<file path="src/rtl/mul_sched.sv">
// mul_sched: round-robin two-port sequencer for the shared RV32M multiplier.
// Operands are registered and held on the multiplier for LATENCY cycles, so
// the multiplier is a multicycle path. The result comes back on a one-hot
// response handshake. A one-entry cache answers an exact repeat of the last
// completed operation without going through the multiplier.

`default_nettype none

package mul_sched_pkg;
   // Encodings follow the RV32M funct3 field. The other four values are illegal.
   typedef enum logic [2:0] {
      MUL_MUL    = 3'b000,
      MUL_MULH   = 3'b001,
      MUL_MULHSU = 3'b010,
      MUL_MULHU  = 3'b011
   } mul_op_t;
endpackage

// Combinational 32x32 multiplier. Each operand is extended to 33 bits, so a
// single signed product covers the signed, unsigned and mixed forms.
module mul
   import mul_sched_pkg::*;
(
   input  logic [31:0] a_i,
   input  logic [31:0] b_i,
   input  logic [2:0]  op_i,
   output logic [31:0] res_o
);

   logic               a_sgn;
   logic               b_sgn;
   logic               legal;
   logic               low_half;
   logic signed [32:0] a_ext;
   logic signed [32:0] b_ext;
   logic signed [63:0] prod;

   // Decode the operation into operand signedness and the product half to return.
   always_comb begin
      // NOTE: give every always_comb output a default first, so no path can infer a latch.
      a_sgn    = 1'b0;
      b_sgn    = 1'b0;
      legal    = 1'b1;
      low_half = 1'b0;
      case (op_i)
         MUL_MUL:    low_half = 1'b1;
         MUL_MULH:   begin a_sgn = 1'b1; b_sgn = 1'b1; end
         MUL_MULHSU: a_sgn = 1'b1;
         MUL_MULHU:  ;
         default:    legal = 1'b0;
      endcase
   end

   assign a_ext = {a_sgn & a_i[31], a_i};
   assign b_ext = {b_sgn & b_i[31], b_i};
   // The low 64 bits of the 66-bit signed product are exact for every form.
   assign prod  = 64'(a_ext) * 64'(b_ext);

   // Select the product half. Illegal encodings return zero.
   always_comb begin
      res_o = 32'd0;
      if (legal) begin
         res_o = low_half ? prod[31:0] : prod[63:32];
      end
   end

endmodule

module mul_sched #(
   parameter int unsigned LATENCY = 2   // legal range 1..15
) (
   input  logic             clk,
   input  logic             reset,
   input  logic [1:0]       req_valid,
   output logic [1:0]       req_ready,
   input  logic [1:0][31:0] req_a,
   input  logic [1:0][31:0] req_b,
   input  logic [1:0][2:0]  req_op,
   output logic [1:0]       rsp_valid,
   input  logic [1:0]       rsp_ready,
   output logic [31:0]      rsp_res,
   output logic             busy
);

   typedef enum logic [1:0] {
      S_IDLE = 2'd0,
      S_EXEC = 2'd1,
      S_RESP = 2'd2
   } state_t;

   localparam logic [3:0] LAST_CNT = 4'(LATENCY - 1);

   state_t      state_q;
   logic [31:0] a_q;
   logic [31:0] b_q;
   logic [2:0]  op_q;
   logic        id_q;
   logic [31:0] res_q;
   logic [3:0]  cnt_q;
   logic [3:0]  cnt_d;
   logic        last_q;
   logic [1:0]  rsp_valid_q;
   logic        busy_q;

   logic        cache_vld_q;
   logic [31:0] cache_a_q;
   logic [31:0] cache_b_q;
   logic [2:0]  cache_op_q;
   logic [31:0] cache_res_q;

   logic        grant_vld;
   logic        grant_id;
   logic [31:0] acc_a;
   logic [31:0] acc_b;
   logic [2:0]  acc_op;
   logic        cache_hit;
   logic        exec_done;
   logic [31:0] mul_res;

   // The multiplier sees only the registered operands, never the request bus.
   mul u_mul (
      .a_i   (a_q),
      .b_i   (b_q),
      .op_i  (op_q),
      .res_o (mul_res)
   );

   // Round-robin arbitration. A grant is offered only in IDLE and outside reset.
   always_comb begin
      grant_vld = 1'b0;
      grant_id  = 1'b0;
      if (state_q == S_IDLE && !reset) begin
         case (req_valid)
            2'b01:   begin grant_vld = 1'b1; grant_id = 1'b0;    end
            2'b10:   begin grant_vld = 1'b1; grant_id = 1'b1;    end
            2'b11:   begin grant_vld = 1'b1; grant_id = ~last_q; end
            default: ;
         endcase
      end
   end

   assign req_ready = grant_vld ? (grant_id ? 2'b10 : 2'b01) : 2'b00;

   // Operands of the granted requester, and the cache lookup on them.
   assign acc_a     = req_a[grant_id];
   assign acc_b     = req_b[grant_id];
   assign acc_op    = req_op[grant_id];
   assign cache_hit = cache_vld_q && (cache_a_q == acc_a) && (cache_b_q == acc_b)
                      && (cache_op_q == acc_op);

   assign cnt_d     = cnt_q + 4'd1;
   assign exec_done = (state_q == S_EXEC) && (cnt_q == LAST_CNT);

   // Sequencer FSM with registered response and busy outputs.
   always_ff @(posedge clk) begin
      // NOTE: all state in clocked blocks uses <=, so every register sees pre-edge values.
      if (reset) begin
         state_q     <= S_IDLE;
         a_q         <= 32'd0;
         b_q         <= 32'd0;
         op_q        <= 3'd0;
         id_q        <= 1'b0;
         res_q       <= 32'd0;
         cnt_q       <= 4'd0;
         last_q      <= 1'b1;
         rsp_valid_q <= 2'b00;
         busy_q      <= 1'b0;
         cache_vld_q <= 1'b0;
      end else begin
         case (state_q)
            S_IDLE: begin
               if (grant_vld) begin
                  a_q    <= acc_a;
                  b_q    <= acc_b;
                  op_q   <= acc_op;
                  id_q   <= grant_id;
                  last_q <= grant_id;
                  busy_q <= 1'b1;
                  if (cache_hit) begin
                     res_q       <= cache_res_q;
                     rsp_valid_q <= grant_id ? 2'b10 : 2'b01;
                     state_q     <= S_RESP;
                  end else begin
                     cnt_q   <= 4'd0;
                     state_q <= S_EXEC;
                  end
               end
            end
            S_EXEC: begin
               cnt_q <= cnt_d;
               if (exec_done) begin
                  res_q       <= mul_res;
                  cache_vld_q <= 1'b1;
                  rsp_valid_q <= id_q ? 2'b10 : 2'b01;
                  state_q     <= S_RESP;
               end
            end
            S_RESP: begin
               // Only the owning requester's ready completes the response.
               if (rsp_ready[id_q]) begin
                  rsp_valid_q <= 2'b00;
                  busy_q      <= 1'b0;
                  state_q     <= S_IDLE;
               end
            end
            default: begin
               rsp_valid_q <= 2'b00;
               busy_q      <= 1'b0;
               state_q     <= S_IDLE;
            end
         endcase
      end
   end

   // Cache payload: written when a multiplier result is captured.
   always_ff @(posedge clk) begin
      // NOTE: payload needs no reset; cache_vld_q is reset and gates every use of it.
      if (exec_done) begin
         cache_a_q   <= a_q;
         cache_b_q   <= b_q;
         cache_op_q  <= op_q;
         cache_res_q <= mul_res;
      end
   end

   assign rsp_valid = rsp_valid_q;
   assign rsp_res   = res_q;
   assign busy      = busy_q;

endmodule

`default_nettype wire
</file>
<file path="config.mk">
export PLATFORM = asap7
export DESIGN_NAME = mul_sched
export DESIGN_NICKNAME = d
export VERILOG_FILES = /design/src/rtl/mul_sched.sv
export SDC_FILE = /design/constraint.sdc
export NUM_CORES = 2
export LEC_CHECK = 0
export BUFFER_PORTS_ARGS = -buffer_cell BUFx2_ASAP7_75t_R
export CAP_MARGIN = 20
export CORE_ASPECT_RATIO = 0.8
export CORE_MARGIN = 2
export CORE_UTILIZATION = 42
export CORNER = TC
export CTS_CLUSTER_DIAMETER = 15
export DETAILED_ROUTE_END_ITERATION = 7
export PLACE_DENSITY = 0.65
export SLEW_MARGIN = 0
export SYNTH_ARGS = -nofsm -noshare
export SYNTH_HDL_FRONTEND = slang
export SYNTH_SLANG_ARGS = --single-unit
</file>
<file path="constraint.sdc">
# times in ps, capacitances in fF
create_clock -name clk -period 2760 [get_ports clk]
set_input_delay 552 -clock clk [delete_from_list [all_inputs] [get_ports clk]]
set_output_delay 552 -clock clk [all_outputs]
set_load 0.5 [all_outputs]
</file>
==> results_dict.tcl <==
set metrics [dict create \
    fillers 8346 \
    grt-ovfl-total 0 \
    std_cell_rows 134 \
    hold_violations 0 \
    min_period_ps 1489 \
    fin_worst_skew_ps 10.5 \
    io_pins 177 \
    root_buffer "BUFx16f" \
    cts.sinks 210 \
    syn-cell-area_um2 698 \
    setup_viol 0 \
    slew_violations 0 \
    maxCapViolCount 0 \
    die_w_um 49.6 \
    synth_nets 7709 \
    drc 0 \
    drtIter0Drc 1263 \
    synth_top_area_share_pct 29.8 \
    num_antenna_cells 0 \
    maxClockFrequency_mhz 672 \
    cp-start-kind "primary input" \
    firstDrtPassIters 7 \
    ant_nets 0 \
    min_period_over_period_pct 54.0 \
    grt_pass1_wl_um 27400 \
    dpl.hpwl_um 14900 \
    core_um2 1650 \
    clk_latency_ps 80 \
    via_count 49800 \
    rsz0062_at_grt "false" \
    ys_types 43 \
    yosysWarnings 1 \
    hold_buffers 0 \
    status "complete, no violations" \
    gp_congestion 0.622 \
    grt_max_degree 139 \
    worstSetupPathType "in2out" \
    nets 7605 \
    hold_path.class "reg2reg" \
    required_ps 2208 \
    tns_ps 0 \
    cp_max_fo 70 \
    detail_route.vias_per_cell 7.34 \
    synth_top_area_cell "FAx1" \
    cp-end-kind "output pin" \
    clockBufferDepth 3 \
    drive_above_1_share_pct 21.4 \
    fp.dieH_um 40.5 \
    cts.clk_slew.worst_paths_ps 17 \
    gr-usage-all-layers_pct 10.9 \
    cts_tree "built" \
    drt_wl_total_um 18100 \
    maxSlewHeadroom_pct 3.62 \
    grt_pass1_vias 46100 \
    die_area_um2 2010 \
    tightestPinTransition_ps 308 \
    yosysSeqAreaShare_pct 8.77 \
    synthCells 6549 \
    arrival_ps 937 \
    wire_per_inst_um 2.66 \
    avgSynthCellArea_um2 0.107 \
    start_util_pct 42.4 \
    synth.area.top_cells "FAx1, NOR2x1, INVx1" \
    synth-seq-cells 210 \
    postCtsResizedCells 0 \
    io_buffers 176 \
    numCtsBuffers 13 \
    postCtsSetupRepairBufs 0 \
    syn2layout_area_growth_pct 1.52 \
    h-tree-depth 1 \
]
## flip-flops by register name (all words and copies together), names as in the netlist, 2 cells and up
register / cells
a_q: 32
rsp_valid: 2
cache_op_q: 3
cache_b_q: 32
b_q: 32
op_q: 3
cache_res_q: 32
rsp_res: 32
cache_a_q: 32
state_q: 2
cnt_q: 4
## kinds of logic (layout without fill, tap and decap cells)
kind of cell	count (synthesis)	count (layout)	share of synthesized area, %
adder cells (fa/ha/maj)	1114	1114	31.6
AND/OR/NAND/NOR	1789	1789	22.6
AO/OA/AOI/OAI	737	737	11.3
buffers and inverters	2273	2176	15.9
flip-flops	210	210	8.77
XOR/XNOR	426	426	9.79
## worst paths after layout
path / slack [ps] / start / end / depth (start not counted)
worst max register to register: 1410 / b_q[4]$_SDFFE_PP0P_ / rsp_res[28]$_SDFFE_PP0P_ / 35
worst min-delay path: 54 / rsp_valid[1]$_SDFFE_PP0P_ / rsp_valid[1]$_SDFFE_PP0P_ / 1
worst max-delay path: 1271 / reset / req_ready[1] / 7
worst min register to register: 54 / rsp_valid[1]$_SDFFE_PP0P_ / rsp_valid[1]$_SDFFE_PP0P_ / 1
## cell type report
type / count / area, µm² / area share (%)
Multi-Input combinational cell: 4066 / 525 / 74.2
Inverter: 1884 / 82.4 / 11.6
Sequential cell: 210 / 62.2 / 8.77
Timing Repair Buffer: 270 / 21.6 / 3.05
Tap cell: 336 / 9.80 / 1.38
Clock buffer: 18 / 6.14 / 0.866
Clock inverter: 4 / 0.962 / 0.136
## metal layers
metal / track usage [%] / up-vias / wire length [µm]
M3: 19.1 / 4516 / 7720
M4: 6.38 / 204 / 3680
M7: 0 / - / 0
M2: 27.7 / 28600 / 6460
M6: 0 / 0 / 3
M1: - / 16500 / -
M5: 0.766 / 10 / 215
## per-stage QoR
stage               cells  hold slack [ps]  setup slack [ps]  area [µm²]  util [%]
floorplan            6549             51.4              1471         698         -
global placement     6766             54.1              1274         701      42.6
detailed placement   6766             53.9              1274         701      42.6
CTS                  6788             54.0              1274         708      43.0
global route         6788             55.1              1245         708      43.0
finish               6788             53.5              1271         708      43.0
## cell usage after synthesis, drive strengths merged
| library cell | number |
|---|---|
| AO221 | 15 |
| XOR2 | 210 |
| OA33 | 1 |
| AOI21 | 61 |
| AND5 | 9 |
| AND3 | 182 |
| DFFHQN | 210 |
| OA31 | 1 |
| AND4 | 18 |
| FA | 1020 |
| AO32 | 36 |
| NAND2 | 175 |
| AO211 | 3 |
| AOI211 | 6 |
| BUF | 389 |
| NOR2 | 1100 |
| OR3 | 63 |
| OA21 | 195 |
| OA22 | 8 |
| MAJ | 94 |
| AO22 | 11 |
| NOR3 | 3 |
| AO31 | 2 |
| OAI22 | 1 |
| OR4 | 7 |
| OA211 | 57 |
| XNOR2 | 216 |
| AO21 | 225 |
| OA222 | 3 |
| OR2 | 145 |
| OAI21 | 105 |
| INV | 1884 |
| NAND3 | 1 |
| AND2 | 86 |
| AOI22 | 7 |
## cells in the final DEF (no fill, tap or decap), drive strengths merged, types with 105 or more instances in the layout
master,count
INV,1887
NOR2,1100
FA,1020
BUF,288
AO21,225
XNOR2,216
XOR2,210
DFFHQN,210
OA21,195
AND3,182
NAND2,175
OR2,145
OAI21,105
## critical path, stage by stage
cell and delay [ps]:
BUFx3 19, NOR2x2 20, BUFx3 69, NAND2x2 129, BUFx3 68, INVx1 27, BUFx2 27
Power is left out: the tool's default activity adds up to more than one toggle a clock period on the data nets, which glitch-free logic cannot reach.
